This design was run with a modified .lib file in place of the original IHP SG13G2 PDK's. Gate delays, capacitances and power were changed (see the excerpt below), so these are not the results of the original IHP SG13G2. The PDK's .lef, .gds and wire RC files are unchanged.

`config.mk`:
```
export PLATFORM = ihp-sg13g2
export DESIGN_NAME = id_stage
export DESIGN_NICKNAME = d
export VERILOG_FILES = /design/src/rtl/id_stage.sv
export SDC_FILE = /design/constraint.sdc
export NUM_CORES = 2
export LEC_CHECK = 0
export ABC_AREA = 1
export BUFFER_PORTS_ARGS = -buffer_cell sg13g2_buf_2
export CAP_MARGIN = 20
export CELL_PAD_IN_SITES_DETAIL_PLACEMENT = 1
export CELL_PAD_IN_SITES_GLOBAL_PLACEMENT = 2
export CORE_MARGIN = 24
export CORE_UTILIZATION = 40
export CTS_CLUSTER_SIZE = 6
export DETAILED_ROUTE_END_ITERATION = 10
export GPL_ROUTABILITY_DRIVEN = 0
export LIB_FILES = /design/modified/sg13g2_stdcell_typ_1p20V_25C.lib
export PLACE_DENSITY = 0.87
export SLEW_MARGIN = 30
export SYNTH_ARGS = -nofsm -noshare
export SYNTH_HDL_FRONTEND = slang
export SYNTH_SLANG_ARGS = --single-unit
export TNS_END_PERCENT = 20
```
`constraint.sdc`:
```
create_clock -name clock -period 1.3 [get_ports clock]
set_input_delay 0.195 -clock clock [delete_from_list [all_inputs] [get_ports clock]]
set_output_delay 0.195 -clock clock [all_outputs]
set_load 0.02 [all_outputs]
```
`src/rtl/id_stage.sv`:
```
// Instruction decode stage: 32x32 register file with writeback bypass, RV32 subset
// decode (LW/SW/OP-IMM/OP), load-use hazard detection and the ID/EX pipeline register.
module id_stage (
  input  logic        clock,
  input  logic        reset_n,
  input  logic        IFIDvalid,
  input  logic [31:0] IFIDIR,
  input  logic [31:0] IFIDPC,
  input  logic        flush,
  input  logic        exstall,
  input  logic        MEMWBRegWrite,
  input  logic [4:0]  MEMWBrd,
  input  logic [31:0] MEMWBValue,
  output logic        IDEXvalid,
  output logic        IDEXRegWrite,
  output logic        IDEXMemRead,
  output logic        IDEXMemWrite,
  output logic [6:0]  IDEXop,
  output logic [2:0]  IDEXfunct3,
  output logic [6:0]  IDEXfunct7,
  output logic [4:0]  IDEXrd,
  output logic [31:0] IDEXAin,
  output logic [31:0] IDEXBin,
  output logic [31:0] IDEXStoreData,
  output logic [31:0] IDEXPC,
  output logic        IFIDstall,
  output logic        illegal
);

  localparam logic [6:0] OP_LW   = 7'b0000011;
  localparam logic [6:0] OP_SW   = 7'b0100011;
  localparam logic [6:0] OP_ALUI = 7'b0010011;
  localparam logic [6:0] OP_ALUR = 7'b0110011;

  typedef struct packed {
    logic        valid;
    logic        reg_write;
    logic        mem_read;
    logic        mem_write;
    logic [6:0]  op;
    logic [2:0]  funct3;
    logic [6:0]  funct7;
    logic [4:0]  rd;
    logic [31:0] ain;
    logic [31:0] bin;
    logic [31:0] store_data;
    logic [31:0] pc;
  } idex_t;

  idex_t       idex_q, idex_d, dec;
  logic        illegal_q, illegal_d;
  logic [31:0] regs_q [32];
  logic [31:0] regs_d [32];

  logic [6:0]  op;
  logic [4:0]  rs1, rs2, rd;
  logic [31:0] rs1_val, rs2_val, imm_i, imm_s;
  logic        supported, hazard;

  assign op    = IFIDIR[6:0];
  assign rd    = IFIDIR[11:7];
  assign rs1   = IFIDIR[19:15];
  assign rs2   = IFIDIR[24:20];
  assign imm_i = {{20{IFIDIR[31]}}, IFIDIR[31:20]};
  assign imm_s = {{20{IFIDIR[31]}}, IFIDIR[31:25], IFIDIR[11:7]};

  // Reads see a same-cycle writeback; x0 overrides everything.
  always_comb begin
    rs1_val = regs_q[rs1];
    if (MEMWBRegWrite && (MEMWBrd == rs1)) rs1_val = MEMWBValue;
    if (rs1 == 5'd0) rs1_val = '0;
    rs2_val = regs_q[rs2];
    if (MEMWBRegWrite && (MEMWBrd == rs2)) rs2_val = MEMWBValue;
    if (rs2 == 5'd0) rs2_val = '0;
  end

  always_comb begin
    regs_d = regs_q;
    if (MEMWBRegWrite && (MEMWBrd != 5'd0)) regs_d[MEMWBrd] = MEMWBValue;
  end

  always_comb begin
    dec        = '0;
    dec.valid  = 1'b1;
    dec.op     = op;
    dec.funct3 = IFIDIR[14:12];
    dec.pc     = IFIDPC;
    dec.ain    = rs1_val;
    supported  = 1'b1;
    case (op)
      OP_LW: begin
        dec.reg_write = 1'b1;
        dec.mem_read  = 1'b1;
        dec.rd        = rd;
        dec.bin       = imm_i;
      end
      OP_SW: begin
        dec.mem_write  = 1'b1;
        dec.bin        = imm_s;
        dec.store_data = rs2_val;
      end
      OP_ALUI: begin
        dec.reg_write = 1'b1;
        dec.rd        = rd;
        dec.bin       = imm_i;
      end
      OP_ALUR: begin
        dec.reg_write = 1'b1;
        dec.rd        = rd;
        dec.funct7    = IFIDIR[31:25];
        dec.bin       = rs2_val;
      end
      default: supported = 1'b0;
    endcase
  end

  // Load in EX whose destination is a source of the instruction in ID.
  assign hazard = idex_q.valid && idex_q.mem_read && (idex_q.rd != 5'd0) && IFIDvalid &&
                  ((idex_q.rd == rs1) ||
                   ((idex_q.rd == rs2) && ((op == OP_SW) || (op == OP_ALUR))));

  // Handshake: while IFIDstall is high fetch holds IFIDIR/IFIDPC/IFIDvalid unchanged;
  // the instruction is consumed on the first rising edge with IFIDstall low.
  assign IFIDstall = (hazard || exstall) && !flush;

  always_comb begin
    idex_d    = idex_q;
    illegal_d = 1'b0;
    if (flush) begin
      idex_d = '0;
    end else if (exstall) begin
      idex_d = idex_q;
    end else if (hazard || !IFIDvalid) begin
      idex_d = '0;
    end else if (!supported) begin
      idex_d    = '0;
      illegal_d = 1'b1;
    end else begin
      idex_d = dec;
    end
  end

  always_ff @(posedge clock or negedge reset_n) begin
    if (!reset_n) begin
      idex_q    <= '0;
      illegal_q <= 1'b0;
      for (int i = 0; i < 32; i++) regs_q[i] <= '0;
    end else begin
      idex_q    <= idex_d;
      illegal_q <= illegal_d;
      regs_q    <= regs_d;
    end
  end

  assign IDEXvalid     = idex_q.valid;
  assign IDEXRegWrite  = idex_q.reg_write;
  assign IDEXMemRead   = idex_q.mem_read;
  assign IDEXMemWrite  = idex_q.mem_write;
  assign IDEXop        = idex_q.op;
  assign IDEXfunct3    = idex_q.funct3;
  assign IDEXfunct7    = idex_q.funct7;
  assign IDEXrd        = idex_q.rd;
  assign IDEXAin       = idex_q.ain;
  assign IDEXBin       = idex_q.bin;
  assign IDEXStoreData = idex_q.store_data;
  assign IDEXPC        = idex_q.pc;
  assign illegal       = illegal_q;

endmodule

```
`ihp-sg13g2_excerpts/config.mk`:
```
# Some lines of ihp-sg13g2/config.mk
# The design's config.mk overrides what is set with ?=.
export DONT_USE_CELLS += \
sg13g2_lgcp_1 \
sg13g2_sighold \
sg13g2_slgcp_1 \
sg13g2_dfrbp_2
export IO_PLACER_V ?= Metal2
export IO_PLACER_H ?= Metal3
export CORE_MARGIN ?= 17.5
export PLACE_DENSITY ?= 0.65
export MIN_ROUTING_LAYER    ?= Metal2
export MAX_ROUTING_LAYER    ?= Metal5
```
`ihp-sg13g2_excerpts/tech.lef`:
```
# Some lines of ihp-sg13g2/lef/sg13g2_tech.lef
LAYER Metal2
  TYPE ROUTING ;
  DIRECTION VERTICAL ;
  PITCH 0.48 ;
  WIDTH 0.20 ;
END Metal2
LAYER Metal3
  TYPE ROUTING ;
  DIRECTION HORIZONTAL ;
  PITCH 0.42 ;
  WIDTH 0.20 ;
END Metal3
LAYER Metal4
  TYPE ROUTING ;
  DIRECTION VERTICAL ;
  PITCH 0.48 ;
  WIDTH 0.20 ;
END Metal4
LAYER Metal5
  TYPE ROUTING ;
  DIRECTION HORIZONTAL ;
  PITCH 0.42 ;
  WIDTH 0.20 ;
END Metal5
# Some lines of ihp-sg13g2/lef/sg13g2_stdcell.lef
SITE CoreSite
  CLASS CORE ;
  SIZE 0.48 BY 3.78 ;
END CoreSite
```
`ihp-sg13g2_excerpts/setRC.tcl`:
```
# Some lines of ihp-sg13g2/setRC.tcl
# kohm/um and pF/um, for estimates until the routed wires are extracted.
set_layer_rc -layer Metal2 -resistance 2.53519E-03 -capacitance 1.69121E-04
set_layer_rc -layer Metal3 -resistance 1.54329E-03 -capacitance 1.82832E-04
set_layer_rc -layer Metal4 -resistance 6.31424E-04 -capacitance 1.66454E-04
set_layer_rc -layer Metal5 -resistance 6.84051E-04 -capacitance 8.57431E-05
set_wire_rc -signal -resistance 2.07259E-03 -capacitance 1.73072E-04
set_wire_rc -clock -resistance 2.48603E-03 -capacitance 1.44812E-04
```
`ihp-sg13g2_excerpts/modified/cells.lib`:
```
/* Modified .lib (not the original IHP SG13G2 values) */
/* An excerpt, not the whole library; the values are the modified ones that the flow read. Cells:
   for some kinds of gate, the type with the most total area after synthesis. It also covers part of
   the worst setup path after layout. Delay tables are given for some arcs of that path, cut to the
   rows and columns near its slews and loads. Where several tables fit an arc's edges, the slowest
   sets its delay; tables that set no delay on this path are left out. Further tables are examples,
   with their first few index points only. Everything else is left out. */
/* /design/modified/sg13g2_stdcell_typ_1p20V_25C.lib (modified) */
library (sg13g2_stdcell_typ_1p20V_25C) {
  delay_model : table_lookup;
  capacitive_load_unit (1,pf);
  leakage_power_unit : "1pW";
  time_unit : "1ns";
  voltage_unit : "1V";
  input_threshold_pct_fall : 50;
  input_threshold_pct_rise : 50;
  nom_voltage : 1.2;
  output_threshold_pct_fall : 50;
  output_threshold_pct_rise : 50;
  slew_lower_threshold_pct_fall : 20;
  slew_lower_threshold_pct_rise : 20;
  slew_upper_threshold_pct_fall : 80;
  slew_upper_threshold_pct_rise : 80;
  power_lut_template (POWER_7x7ds1) {
    variable_1 : input_transition_time;
    variable_2 : total_output_net_capacitance;
  }
  lu_table_template (TIMING_DELAY_7x7ds1) {
    variable_1 : input_net_transition;
    variable_2 : total_output_net_capacitance;
  }
  power_lut_template (passive_POWER_7x1ds1) {
    variable_1 : input_transition_time;
  }
  cell (sg13g2_a21oi_1) {
    area : 9.072;
    cell_leakage_power : 62.9624;
    pin (Y) {
      direction : "output";
      function : "!((A1*A2)+B1)";
      max_capacitance : 0.3;
      internal_power () {
        related_pin : "B1";
        rise_power (POWER_7x7ds1) {
          index_1 ("0.0186, 0.0966");
          index_2 ("0.001, 0.0234");
          values ( \
            "0.00297645, 0.00357032", \
            "0.00289756, 0.00324001" \
          );
        }
      }
    }
    pin (A1) {
      direction : "input";
      capacitance : 0.00229058;
    }
    pin (A2) {
      direction : "input";
      capacitance : 0.00231761;
    }
    pin (B1) {
      direction : "input";
      capacitance : 0.0021875;
    }
  }
  cell (sg13g2_a221oi_1) {
    area : 14.5152;
    pin (Y) {
      direction : "output";
      function : "!((A1*A2)+(B1*B2)+C1)";
      max_capacitance : 0.3;
      timing () {
        related_pin : "C1";
        timing_sense : negative_unate;
        timing_type : combinational;
        when : "(!A1 * !A2 * B1 * !B2)";
        cell_fall (TIMING_DELAY_7x7ds1) {
          index_1 ("0.0186, 0.0966, 0.174");
          index_2 ("0.001, 0.0234, 0.039");
          values ( \
            "0.014848, 0.0452289, 0.0656823", \
            "0.0296453, 0.0727128, 0.0948047", \
            "0.0376379, 0.0934247, 0.119252" \
          );
        }
      }
    }
    pin (A1) {
      direction : "input";
      capacitance : 0.00225458;
    }
    pin (A2) {
      direction : "input";
      capacitance : 0.00228188;
    }
    pin (B1) {
      direction : "input";
      capacitance : 0.00222264;
    }
    pin (B2) {
      direction : "input";
      capacitance : 0.00229565;
    }
    pin (C1) {
      direction : "input";
      capacitance : 0.00217048;
    }
  }
  cell (sg13g2_a22oi_1) {
    area : 10.8486;
    pin (Y) {
      direction : "output";
      function : "!((A1*A2)+(B1*B2))";
      max_capacitance : 0.3;
      timing () {
        related_pin : "B1";
        timing_sense : negative_unate;
        timing_type : combinational;
        when : "(A1 * !A2)";
        cell_rise (TIMING_DELAY_7x7ds1) {
          index_1 ("0.0186, 0.0966");
          index_2 ("0.0234, 0.039, 0.0648");
          values ( \
            "0.111678, 0.164897, 0.252765", \
            "0.132884, 0.186267, 0.274256" \
          );
        }
      }
    }
    pin (A1) {
      direction : "input";
      capacitance : 0.00235874;
    }
    pin (A2) {
      direction : "input";
      capacitance : 0.00235272;
    }
    pin (B1) {
      direction : "input";
      capacitance : 0.00230878;
    }
    pin (B2) {
      direction : "input";
      capacitance : 0.0022917;
    }
  }
  cell (sg13g2_and2_1) {
    area : 9.072;
    cell_leakage_power : 112.84;
    pin (X) {
      direction : "output";
      function : "(A*B)";
      max_capacitance : 0.3;
      timing () {
        related_pin : "A";
        timing_sense : positive_unate;
        timing_type : combinational;
        cell_rise (TIMING_DELAY_7x7ds1) {
          index_1 ("0.0186, 0.0966, 0.174");
          index_2 ("0.001, 0.0234, 0.039");
          values ( \
            "0.0477342, 0.097259, 0.128725", \
            "0.0709108, 0.121136, 0.152548", \
            "0.0861199, 0.13694, 0.168515" \
          );
        }
      }
    }
    pin (A) {
      direction : "input";
      capacitance : 0.00272054;
    }
    pin (B) {
      direction : "input";
      capacitance : 0.00271365;
    }
  }
  cell (sg13g2_buf_2) {
    area : 9.072;
    pin (X) {
      direction : "output";
      function : "A";
      max_capacitance : 0.6;
      timing () {
        related_pin : "A";
        timing_sense : positive_unate;
        timing_type : combinational;
        cell_rise (TIMING_DELAY_7x7ds1) {
          index_1 ("0.0186, 0.0966, 0.174, 0.3294");
          index_2 ("0.001, 0.0468, 0.078, 0.1296");
          values ( \
            "0.0330803, 0.0744592, 0.100281, 0.142732", \
            "0.05517, 0.0971866, 0.12298, 0.165401", \
            "0.0694625, 0.112353, 0.138186, 0.18066", \
            "0.0901473, 0.135533, 0.160945, 0.203172" \
          );
        }
      }
    }
    pin (A) {
      direction : "input";
      capacitance : 0.0021216;
    }
  }
  cell (sg13g2_buf_4) {
    area : 14.5152;
    cell_leakage_power : 364.342;
    pin (X) {
      direction : "output";
      function : "A";
      max_capacitance : 1.2;
    }
    pin (A) {
      direction : "input";
      capacitance : 0.00299874;
    }
  }
  cell (sg13g2_dfrbpq_1) {
    area : 48.9888;
    cell_leakage_power : 403.308;
    pin (Q) {
      direction : "output";
      function : "IQ";
      max_capacitance : 0.3;
      timing () {
        related_pin : "CLK";
        timing_sense : non_unate;
        timing_type : rising_edge;
        cell_rise (TIMING_DELAY_7x7ds1) {
          index_1 ("0.0186, 0.0966, 0.174");
          index_2 ("0.001, 0.0234, 0.039");
          values ( \
            "0.107855, 0.152874, 0.182762", \
            "0.133779, 0.179194, 0.209162", \
            "0.151491, 0.196822, 0.226783" \
          );
        }
      }
    }
    pin (CLK) {
      direction : "input";
      capacitance : 0.00210496;
      internal_power () {
        rise_power (passive_POWER_7x1ds1) {
          index_1 ("0.0186, 0.0966");
          values ( \
            "0.0174539, 0.0168436" \
          );
        }
      }
    }
    pin (D) {
      direction : "input";
      capacitance : 0.00107891;
    }
    pin (RESET_B) {
      direction : "input";
      capacitance : 0.00386586;
    }
    ff (IQ,IQN) {
      clear : "RESET_B'";
      clocked_on : "CLK";
      next_state : "D";
    }
  }
  cell (sg13g2_inv_1) {
    area : 5.4432;
    cell_leakage_power : 36.5419;
    pin (Y) {
      direction : "output";
      function : "!(A)";
      max_capacitance : 0.3;
      timing () {
        related_pin : "A";
        timing_sense : negative_unate;
        timing_type : combinational;
        cell_rise (TIMING_DELAY_7x7ds1) {
          index_1 ("0.0186, 0.0966");
          index_2 ("0.001, 0.0234, 0.039");
          values ( \
            "0.0131614, 0.054334, 0.0820077", \
            "0.0254934, 0.0815226, 0.110299" \
          );
        }
      }
    }
    pin (A) {
      direction : "input";
      capacitance : 0.00312552;
    }
  }
  cell (sg13g2_mux2_1) {
    area : 18.144;
    cell_leakage_power : 155.194;
    pin (X) {
      direction : "output";
      function : "(!S*A0)+(S*A1)";
      max_capacitance : 0.3;
      timing () {
        related_pin : "A0";
        timing_sense : positive_unate;
        timing_type : combinational;
        cell_rise (TIMING_DELAY_7x7ds1) {
          index_1 ("0.0186, 0.0966");
          index_2 ("0.001, 0.0234");
          values ( \
            "0.0474351, 0.0898365", \
            "0.068758, 0.111359" \
          );
        }
      }
    }
    pin (A0) {
      direction : "input";
      capacitance : 0.00272494;
    }
    pin (A1) {
      direction : "input";
      capacitance : 0.00282692;
    }
    pin (S) {
      direction : "input";
      capacitance : 0.0049493;
    }
  }
  cell (sg13g2_nand2_1) {
    area : 7.2576;
    cell_leakage_power : 43.8726;
    pin (Y) {
      direction : "output";
      function : "!(A*B)";
      max_capacitance : 0.3;
      timing () {
        related_pin : "A";
        timing_sense : negative_unate;
        timing_type : combinational;
        cell_fall (TIMING_DELAY_7x7ds1) {
          index_1 ("0.0186, 0.0966, 0.174");
          index_2 ("0.001, 0.0234");
          values ( \
            "0.0310538, 0.127866", \
            "0.0545191, 0.170567", \
            "0.0677459, 0.207234" \
          );
        }
      }
    }
    pin (A) {
      direction : "input";
      capacitance : 0.0031168;
    }
    pin (B) {
      direction : "input";
      capacitance : 0.00321637;
    }
  }
  cell (sg13g2_nor2_1) {
    area : 7.2576;
    cell_leakage_power : 43.1202;
    pin (Y) {
      direction : "output";
      function : "!(A+B)";
      max_capacitance : 0.3;
      timing () {
        related_pin : "B";
        timing_sense : negative_unate;
        timing_type : combinational;
        cell_rise (TIMING_DELAY_7x7ds1) {
          index_1 ("0.0186, 0.0966");
          index_2 ("0.001, 0.0234, 0.039");
          values ( \
            "0.0400514, 0.189709, 0.291514", \
            "0.0658997, 0.229602, 0.331521" \
          );
        }
      }
      internal_power () {
        related_pin : "B";
        rise_power (POWER_7x7ds1) {
          index_1 ("0.0186, 0.0966, 0.174");
          index_2 ("0.001, 0.0234");
          values ( \
            "0.00240467, 0.00285444", \
            "0.00231487, 0.00258177", \
            "0.00248076, 0.00255796" \
          );
        }
      }
    }
    pin (A) {
      direction : "input";
      capacitance : 0.00294946;
    }
    pin (B) {
      direction : "input";
      capacitance : 0.00283149;
    }
  }
  cell (sg13g2_o21ai_1) {
    area : 9.072;
    cell_leakage_power : 82.316;
    pin (Y) {
      direction : "output";
      function : "!((A1+A2)*B1)";
      max_capacitance : 0.3;
      timing () {
        related_pin : "A1";
        timing_sense : negative_unate;
        timing_type : combinational;
        cell_rise (TIMING_DELAY_7x7ds1) {
          index_1 ("0.0186, 0.0966");
          index_2 ("0.001, 0.0234");
          values ( \
            "0.0655047, 0.219154", \
            "0.0934413, 0.250911" \
          );
        }
      }
    }
    pin (A1) {
      direction : "input";
      capacitance : 0.00256238;
    }
    pin (A2) {
      direction : "input";
      capacitance : 0.00253886;
    }
    pin (B1) {
      direction : "input";
      capacitance : 0.00243932;
    }
  }
  cell (sg13g2_or3_1) {
    area : 12.7008;
    cell_leakage_power : 60.9615;
    pin (X) {
      direction : "output";
      function : "(A+B+C)";
      max_capacitance : 0.3;
      timing () {
        related_pin : "A";
        timing_sense : positive_unate;
        timing_type : combinational;
        cell_rise (TIMING_DELAY_7x7ds1) {
          index_1 ("0.0186, 0.0966");
          index_2 ("0.001, 0.0234, 0.039");
          values ( \
            "0.0438984, 0.089894, 0.119617", \
            "0.0717006, 0.117964, 0.14766" \
          );
        }
      }
    }
    pin (A) {
      direction : "input";
      capacitance : 0.00267206;
    }
    pin (B) {
      direction : "input";
      capacitance : 0.00260346;
    }
    pin (C) {
      direction : "input";
      capacitance : 0.00247517;
    }
  }
  cell (sg13g2_tielo) {
    area : 7.2576;
    cell_leakage_power : 63.0543;
    pin (L_LO) {
      direction : "output";
      function : "0";
    }
  }
  cell (sg13g2_xnor2_1) {
    area : 14.5152;
    cell_leakage_power : 105.174;
    pin (Y) {
      direction : "output";
      function : "!(A^B)";
      max_capacitance : 0.3;
      timing () {
        related_pin : "A";
        timing_sense : non_unate;
        timing_type : combinational;
        cell_rise (TIMING_DELAY_7x7ds1) {
          index_1 ("0.0186, 0.0966, 0.174");
          index_2 ("0.001, 0.0234, 0.039");
          values ( \
            "0.041885, 0.14354, 0.212787", \
            "0.0630921, 0.168309, 0.237837", \
            "0.0762663, 0.189703, 0.259831" \
          );
        }
      }
    }
    pin (A) {
      direction : "input";
      capacitance : 0.00545314;
    }
    pin (B) {
      direction : "input";
      capacitance : 0.00493566;
    }
  }
}
```
The following results are with the modified .lib, not the original.
=== Yosys cells after proc, flatten, opt, wreduce, memory -nomap -nowiden ===
Cells that the tools add are included.

* Register bits after elaboration: 1179
* Input port bits: 107
* Output and inout port bits: 156
* Logic and storage cells: 113

* Magnitude comparators: 4
* Equality and inequality tests: 9
* Multiplexer cells: 29
* Bitwise gates (word level): 3
* Reductions and logical operators: 23

{| class="wikitable"
|+ Operators by type and width
! cell !! count
|-
| $bwmux 1024 || 1
|-
| $mux 154 || 4
|-
| $bmux 32 s5 || 2
|-
| $mux 32 || 10
|-
| $demux 32 s5 || 1
|-
| $pmux 32 s3 || 1
|-
| $eq 5x5->1 || 4
|-
| $ge 6x6->1 const B || 3
|-
| $not 5->6 || 3
|-
| $eq 7x6->1 const B || 2
|-
| $logic_and 1x1->1 || 10
|-
| $logic_not 5->1 || 2
|-
| $reduce_bool 5->1 || 2
|-
| $mux 1 || 8
|-
| $eq 7x2->1 const B || 1
|-
| $eq 7x5->1 const B || 1
|-
| $mux 7 || 1
|-
| $lt 6x1->1 const B || 1
|-
| $mux 5 || 1
|-
| $logic_or 1x1->1 || 4
|-
| $reduce_or 4->1 || 1
|-
| $reduce_or 3->1 || 1
|-
| $logic_not 1->1 || 2
|-
| $ne 2x2->1 const B || 1
|-
| $reduce_or 2->1 || 1
|}

=== Depth between registers and ports, before layout ===
* Depth in word-level cells: 11
* Mapped depth: 18
* Depth with buffers taken out: 16

=== Least setup slack after synthesis ===
OpenSTA, ideal clock, no wires.

* Path type: input-to-reg
* Start: input port IFIDIR[3]
* End: register idex_q (netlist bit IDEXBin[19])
* Library setup time: 0.080 ns
* Arrival: 0.894 ns
* Required time: 1.220 ns
* Path slack: 0.326 ns
* Stages: 14
* Path buffers: 4
* Path through: or2_1 nor2_2 nand2b_1 nor2_1 buf_8 nor2_2 nor2_2 buf_8 a21oi_2 buf_8 inv_16 buf_16 a21oi_2 a21oi_2

* Word-level cells in the longest chain between the ends: 9
* Elaborated cells between the ends (all ways): 17
* Those cells by class: eq/ne: 4; mux: 6; reduce/logical: 7

{| class="wikitable"
|+ RTL lines
! item !! line !! text
|-
| start: declaration || 7 || <nowiki>input logic [31:0] IFIDIR,</nowiki>
|-
| parallel branches: the longest is 6 deep, another holds $mux 154 || - ||
|-
| $mux 154 (*) || 133 || <nowiki>end else if (hazard || !IFIDvalid) begin</nowiki>
|-
| $mux 154 (*) || 131 || <nowiki>end else if (exstall) begin</nowiki>
|-
| $mux 154 (*) || 129 || <nowiki>if (flush) begin</nowiki>
|-
| end signal: assignment || 149 || <nowiki>idex_q <= idex_d;</nowiki>
|-
| end: declaration || 50 || <nowiki>idex_t idex_q, idex_d, dec;</nowiki>
|}

Mark *: on every way between the ends. The select of a mux whose other input is x is not followed.
A chain may end at the register's enable or synchronous reset.

=== Worst setup path after layout ===
* Start: input port IFIDIR[20]
* End: register idex_q (netlist bit IDEXBin[16])

* Word-level cells in the longest chain between the ends: 11
* Elaborated cells between the ends (all ways): 19
* Those cells by class: eq/ne: 2; mux: 10; bitwise: 1; reduce/logical: 6

{| class="wikitable"
|+ RTL lines
! item !! line !! text
|-
| $not 5->6 (implied by the code) || 72 || <nowiki>rs2_val = regs_q[rs2];</nowiki>
|-
| $bmux 32 s5 || 72 ||
|-
| $mux 32 (implied by the code) (2 in series) || 72 ||
|-
| $mux 32 || 73 || <nowiki>if (MEMWBRegWrite && (MEMWBrd == rs2)) rs2_val = MEMWBValue;</nowiki>
|-
| $mux 32 || 74 || <nowiki>if (rs2 == 5'd0) rs2_val = '0;</nowiki>
|-
| $pmux 32 s3 || 90 || <nowiki>case (op)</nowiki>
|-
| $mux 154 || 135 || <nowiki>end else if (!supported) begin</nowiki>
|-
| $mux 154 (*) || 133 ||
|-
| $mux 154 (*) || 131 ||
|-
| $mux 154 (*) || 129 ||
|}

Every way passes the cells marked *; elsewhere a longest branch is shown, timed or not. The select of a mux whose other input is x is not followed.

=== Cells and area after synthesis, for the excerpt's cell types ===
{| class="wikitable"
|+ Cells by type
! library cell !! count !! area of all instances (sq um)
|-
| dfrbpq_1 || 1142 || 55945.2
|-
| a21oi_1 || 2281 || 20693.2
|-
| nor2_1 || 1054 || 7649.5
|-
| inv_1 || 1289 || 7016.3
|-
| nand2_1 || 766 || 5559.3
|-
| a22oi_1 || 424 || 4599.8
|-
| o21ai_1 || 374 || 3392.9
|-
| buf_4 || 220 || 3193.3
|-
| buf_2 || 283 || 2567.4
|-
| a221oi_1 || 148 || 2148.2
|-
| and2_1 || 73 || 662.3
|-
| xnor2_1 || 7 || 101.6
|-
| or3_1 || 6 || 76.2
|-
| mux2_1 || 4 || 72.6
|-
| tielo || 1 || 7.3
|-
| types not in the excerpt (20) || 445 || 4412.6
|-
| all cells || 8517 || 118097.8
|}

=== Worst setup path after layout, arc by arc ===
With extracted wires. A load is pins plus wire; the timer also models wire resistance, so a delay can differ from the table's value at that load.

* Path type: input-to-reg
* Input arrival: 0.1950 ns

{| class="wikitable"
|+ Arc by arc
! library cell !! arc !! edges !! input wire delay (ns) !! input slew (ns) !! fanout !! load capacitance (pF) !! arc delay (ns)
|-
| buf_2 || A -> X || fall -> fall || 0.0001 || 0.0001 || 6 || 0.0945 || 0.0909
|-
| buf_1 || A -> X || fall -> fall || 0.0130 || 0.0940 || 2 || 0.0067 || 0.0583
|-
| inv_1 || A -> Y || fall -> rise || 0.0000 || 0.0188 || 4 || 0.0311 || 0.0677
|-
| buf_1 || A -> X || rise -> rise || 0.0003 || 0.0832 || 3 || 0.0397 || 0.1105
|-
| buf_2 || A -> X || rise -> rise || 0.0016 || 0.0987 || 8 || 0.0597 || 0.1066
|-
| buf_2 || A -> X || rise -> rise || 0.0033 || 0.0760 || 8 || 0.0551 || 0.0969
|-
| nand2_1 || A -> Y || rise -> fall || 0.0010 || 0.0702 || 1 || 0.0034 || 0.0584
|-
| a21oi_1 || A1 -> Y || fall -> rise || 0.0000 || 0.0417 || 1 || 0.0042 || 0.0436
|-
| a221oi_1 || C1 -> Y || rise -> fall || 0.0000 || 0.0380 || 1 || 0.0038 || 0.0228
|-
| nor2_1 || B -> Y || fall -> rise || 0.0000 || 0.0433 || 1 || 0.0032 || 0.0634
|-
| a221oi_1 || C1 -> Y || rise -> fall || 0.0000 || 0.0574 || 1 || 0.0030 || 0.0255
|-
| a22oi_1 || B1 -> Y || fall -> rise || 0.0000 || 0.0392 || 1 || 0.0503 || 0.2073
|-
| buf_2 || A -> X || rise -> rise || 0.0036 || 0.2606 || 1 || 0.0044 || 0.0843
|-
| inv_1 || A -> Y || rise -> fall || 0.0000 || 0.0192 || 1 || 0.0069 || 0.0216
|-
| a21oi_2 || A1 -> Y || fall -> rise || 0.0001 || 0.0171 || 1 || 0.0273 || 0.0704
|-
| buf_2 || A -> X || rise -> rise || 0.0011 || 0.0799 || 2 || 0.0129 || 0.0612
|-
| a21oi_1 || A1 -> Y || rise -> fall || 0.0002 || 0.0229 || 1 || 0.0050 || 0.0343
|-
| a21oi_1 || B1 -> Y || fall -> rise || 0.0000 || 0.0301 || 1 || 0.0032 || 0.0363
|}

* Arrival: 1.4793 ns
* Required time: 1.4434 ns
* Path slack: -0.0360 ns

The following results are with the modified .lib, not the original.
==> flow_summary_export.csv <==
group,metric,value,unit
outcome,outcome,"complete, but fails checks",
outcome,violations,"max-fanout violations, negative setup slack",
cells_and_area,final_nets,10165,
logic_synthesis,yosysWarnings,1,
power_and_ir_drop,p_int,125,mW
floorplanning,dieWidth,591,um
clock_network,postCtsSetupBuffers,0,
logic_synthesis,ys_types,35,
worst_hold_path,min_path_type,"input port to flop",
critical_path,critical_path.max_fanout,8,
sta,fin_ws,-0.0360,ns
sta,setup_violations,2,
clock_network,cts_tree,"done",
drt,ant_nets,0,
clock_network,htreeDepth,5,
floorplanning,coreArea,294000,um2
power_and_ir_drop,power.switching,23.0,mW
clock_network,insertion_delay,0.23,ns
power_and_ir_drop,ir_drop,24300,uV
logic_synthesis,syn_area,118000,um2
sta,fmax,0.749,GHz
drt,via_per_inst,6.96,
logic_synthesis,avgSynthCellArea,13.9,um2
cells_and_area,nFillCells,20989,
logic_synthesis,ys_ff_latch,1142,
floorplanning,die_h,591,um
critical_path,cp-end-kind,"flop",
drt,vias,70048,
logic_synthesis,synth_comb_area_leader,"compound AO/OA/AOI/OAI gates",
cells_and_area,stdcell_area,138000,um2
logic_synthesis,synth_seq_area_share,47.4,%
cells_and_area,drive_gt1_share,10.7,%
sta,hold_viol,0,
floorplanning,well_tap_count,0,
critical_path,path_class,"input port to flop",
power_and_ir_drop,p_sw_share,15.5,%
global_route,grt_max_degree,17,
floorplanning,io_pins,263,
critical_path,crit_arrival,1.48,ns
sta,hold_slack,0.144,ns
global_route,grt.overflow.total,0,
placement,placed_cell_area,126000,um2
logic_synthesis,netlist.area_leader.share,47.4,%
logic_synthesis,yosys.area.top_type,"dfrbpq_1",
power_and_ir_drop,p_per_area,1080,nW/um2
logic_synthesis,postSynthCellCount,8517,
drt,wl_per_cell,40.0,um
drt,routed_wl,403000,um
sta,period_share,103,%
power_and_ir_drop,p_seq_share,62.6,%
sta,min_period,1.34,ns
global_route,grt_pass1_wl,576000,um
placement,portBuffers,259,
clock_network,cts_max_path_buffers,4,
drt,drt_iter0_drc,6080,
cells_and_area,diodes,0,
power_and_ir_drop,leakagePower,9870,nW
sta,rsz0062_at_grt,"no",
critical_path,crit_required,1.44,ns
critical_path,worst-r2r-setup-slack,0.22,ns
floorplanning,rows,143,
logic_synthesis,synth_top_flop_cell,"dfrbpq_1",
critical_path,worst_setup_path_start_kind,"input port",
global_route,first_global_vias,68590,
cells_and_area,multiInputGateArea,46500,um2
power_and_ir_drop,p_clk_share,26.9,%
sta,drv_fanout,1,
logic_synthesis,synth-simple-area-share,12.8,%
logic_synthesis,synth_most_common_cell,"a21oi_1",
clock_network,cts_buffers,240,
sta,slew_headroom,83.2,%
logic_synthesis,netlist_top_cells_count,"2281 x a21oi_1, 1289 x inv_1, 1142 x dfrbpq_1",
drt,first_pass_iters,5,
logic_synthesis,netlist_top_cells_area,"dfrbpq_1 47%, a21oi_1 18%, nor2_1 6.5%",
floorplanning,start_util,40.2,%
global_route,antenna_found_initial,5,
logic_synthesis,synth.area.mux_share,0.0615,%
power_and_ir_drop,p_comb_share,10.5,%
global_route,grt_use_total,14.3,%
logic_synthesis,synth-compound-area-share,26.4,%
drt,drc,0,
sta,skew,0.00803,ns
sta,slew_violations,0,
clock_network,clock-sinks,1142,
cells_and_area,syn_to_final_growth,16.5,%
logic_synthesis,synthXorXnorAreaFrac,0.160,%
job,max_cap_violations,0,
clock_network,cts_root_buffer,"buf_16",
placement,dp_hpwl,316000,um
clock_network,clk_pin_slew,0.01,ns
floorplanning,dieArea,350000,um2
sta,worst_pin_slew,0.420,ns
cells_and_area,register_area,55900,um2
cell families after synthesis:
kind of cell	count (synthesis)
simple gates	2018
buf+inv	2091
compound gates	3248
flops	1142
mux	4
xor+xnor	13
other cells	1
power groups by stage:
stage | Sequential, mW | Clock (mW) | Combinational (mW)
final | 92.7 | 39.9 | 15.6
after global routing | 93.2 | 41.1 | 17.2
after CTS | 92.6 | 39.6 | 15.2
after detailed placement | 92.8 | 0 | 15.0
after global placement | 92.6 | 0 | 14.3
after floorplan | 91.7 | 0 | 9.76
placed cells by master (no fill, tap or decap), types with 4 or more instances in the layout:
cell              n
a21oi_1        2280
nor2b_1          15
buf_1          1243
xnor2_1           7
nand2_1         766
inv_2             7
dlygate4sd3_1    49
a21oi_2          22
a221oi_1        148
nand3_1          18
xor2_1            6
nor2_2            6
nor3_1           27
nor2_1         1054
inv_1          1289
buf_2           799
mux2_1            4
a22oi_1         424
o21ai_1         374
and2_1           73
buf_16          241
or3_1             6
and3_1            4
dfrbpq_1       1142
nand2b_1         39
registers in the layout, summed over array words and instances (netlist names):
name	flops
regs_q	992
IDEXAin	32
IDEXBin	32
IDEXPC	32
IDEXStoreData	32
IDEXfunct7	7
IDEXrd	5
IDEXfunct3	3
IDEXop	3
IDEXMemRead	1
IDEXMemWrite	1
IDEXRegWrite	1
illegal	1
area by class of cell:
type | count | area share (%)
Sequential cell | 1142 | 40.7
Multi-Input combinational cell | 5283 | 33.8
Tie cell | 3 | 0.0158
Clock buffer | 242 | 7.96
Timing Repair Buffer | 2091 | 12.4
Inverter | 1297 | 5.16
metrics by stage:
stage          setup slack (ns)  std cells  TNS [ns]  total power [mW]  util, %
4_1_cts                 0.00394      10055         0               147     46.8
3_3_place_gp             -0.283       9767     -7.08               107     42.8
6_report                -0.0360      10058   -0.0633               148     46.8
2_1_floorplan             0.326       8519         0               101        -
5_1_grt                  0.0116      10058         0               151     46.8
3_5_place_dp             -0.314       9767    -10.64               108     42.8
metal layers:
| metal | wire length (um) | GRT usage, % | vias up |
|---|---|---|---|
| Metal3 | 171000 | 22.0 | 3383 |
| Metal4 | 33900 | 1.79 | 75 |
| Metal2 | 197000 | 34.9 | 34558 |
| Metal5 | 602 | 0 | - |
| Metal1 | - | - | 32032 |
worst max-delay path, stage by stage:
cell and delay [ns]:
buf_2 0.09, buf_1 0.06, inv_1 0.07, buf_1 0.11, buf_2 0.11, buf_2 0.10
nand2_1 0.06, a21oi_1 0.04, a221oi_1 0.02, nor2_1 0.06, a221oi_1 0.03, a22oi_1 0.21
buf_2 0.08, inv_1 0.02, a21oi_2 0.07, buf_2 0.06, a21oi_1 0.03, a21oi_1 0.04
timing repair:
| item | CTS | global route |
|---|---|---|
| hold buffers | 46 | 3 |
| resized for setup | 0 | 1 |
| setup endpoints to repair | 0 | 2 |
| hold endpoints to repair | 46 | 3 |
path summary, 6_finish.rpt:
kind                          startpoint          end  depth (start not counted)
min                        MEMWBValue[5]  regs_q[325]                          3
max reg2reg                    regs_q[3]   IDEXBin[3]                         13
min in group asynchronous        reset_n   IDEXPC[14]                          2
max                           IFIDIR[20]  IDEXBin[16]                         18
min reg2reg                  IDEXBin[26]  IDEXBin[26]                          2
max in group asynchronous        reset_n  regs_q[492]                          6
(Power assumes the default switching activity.)
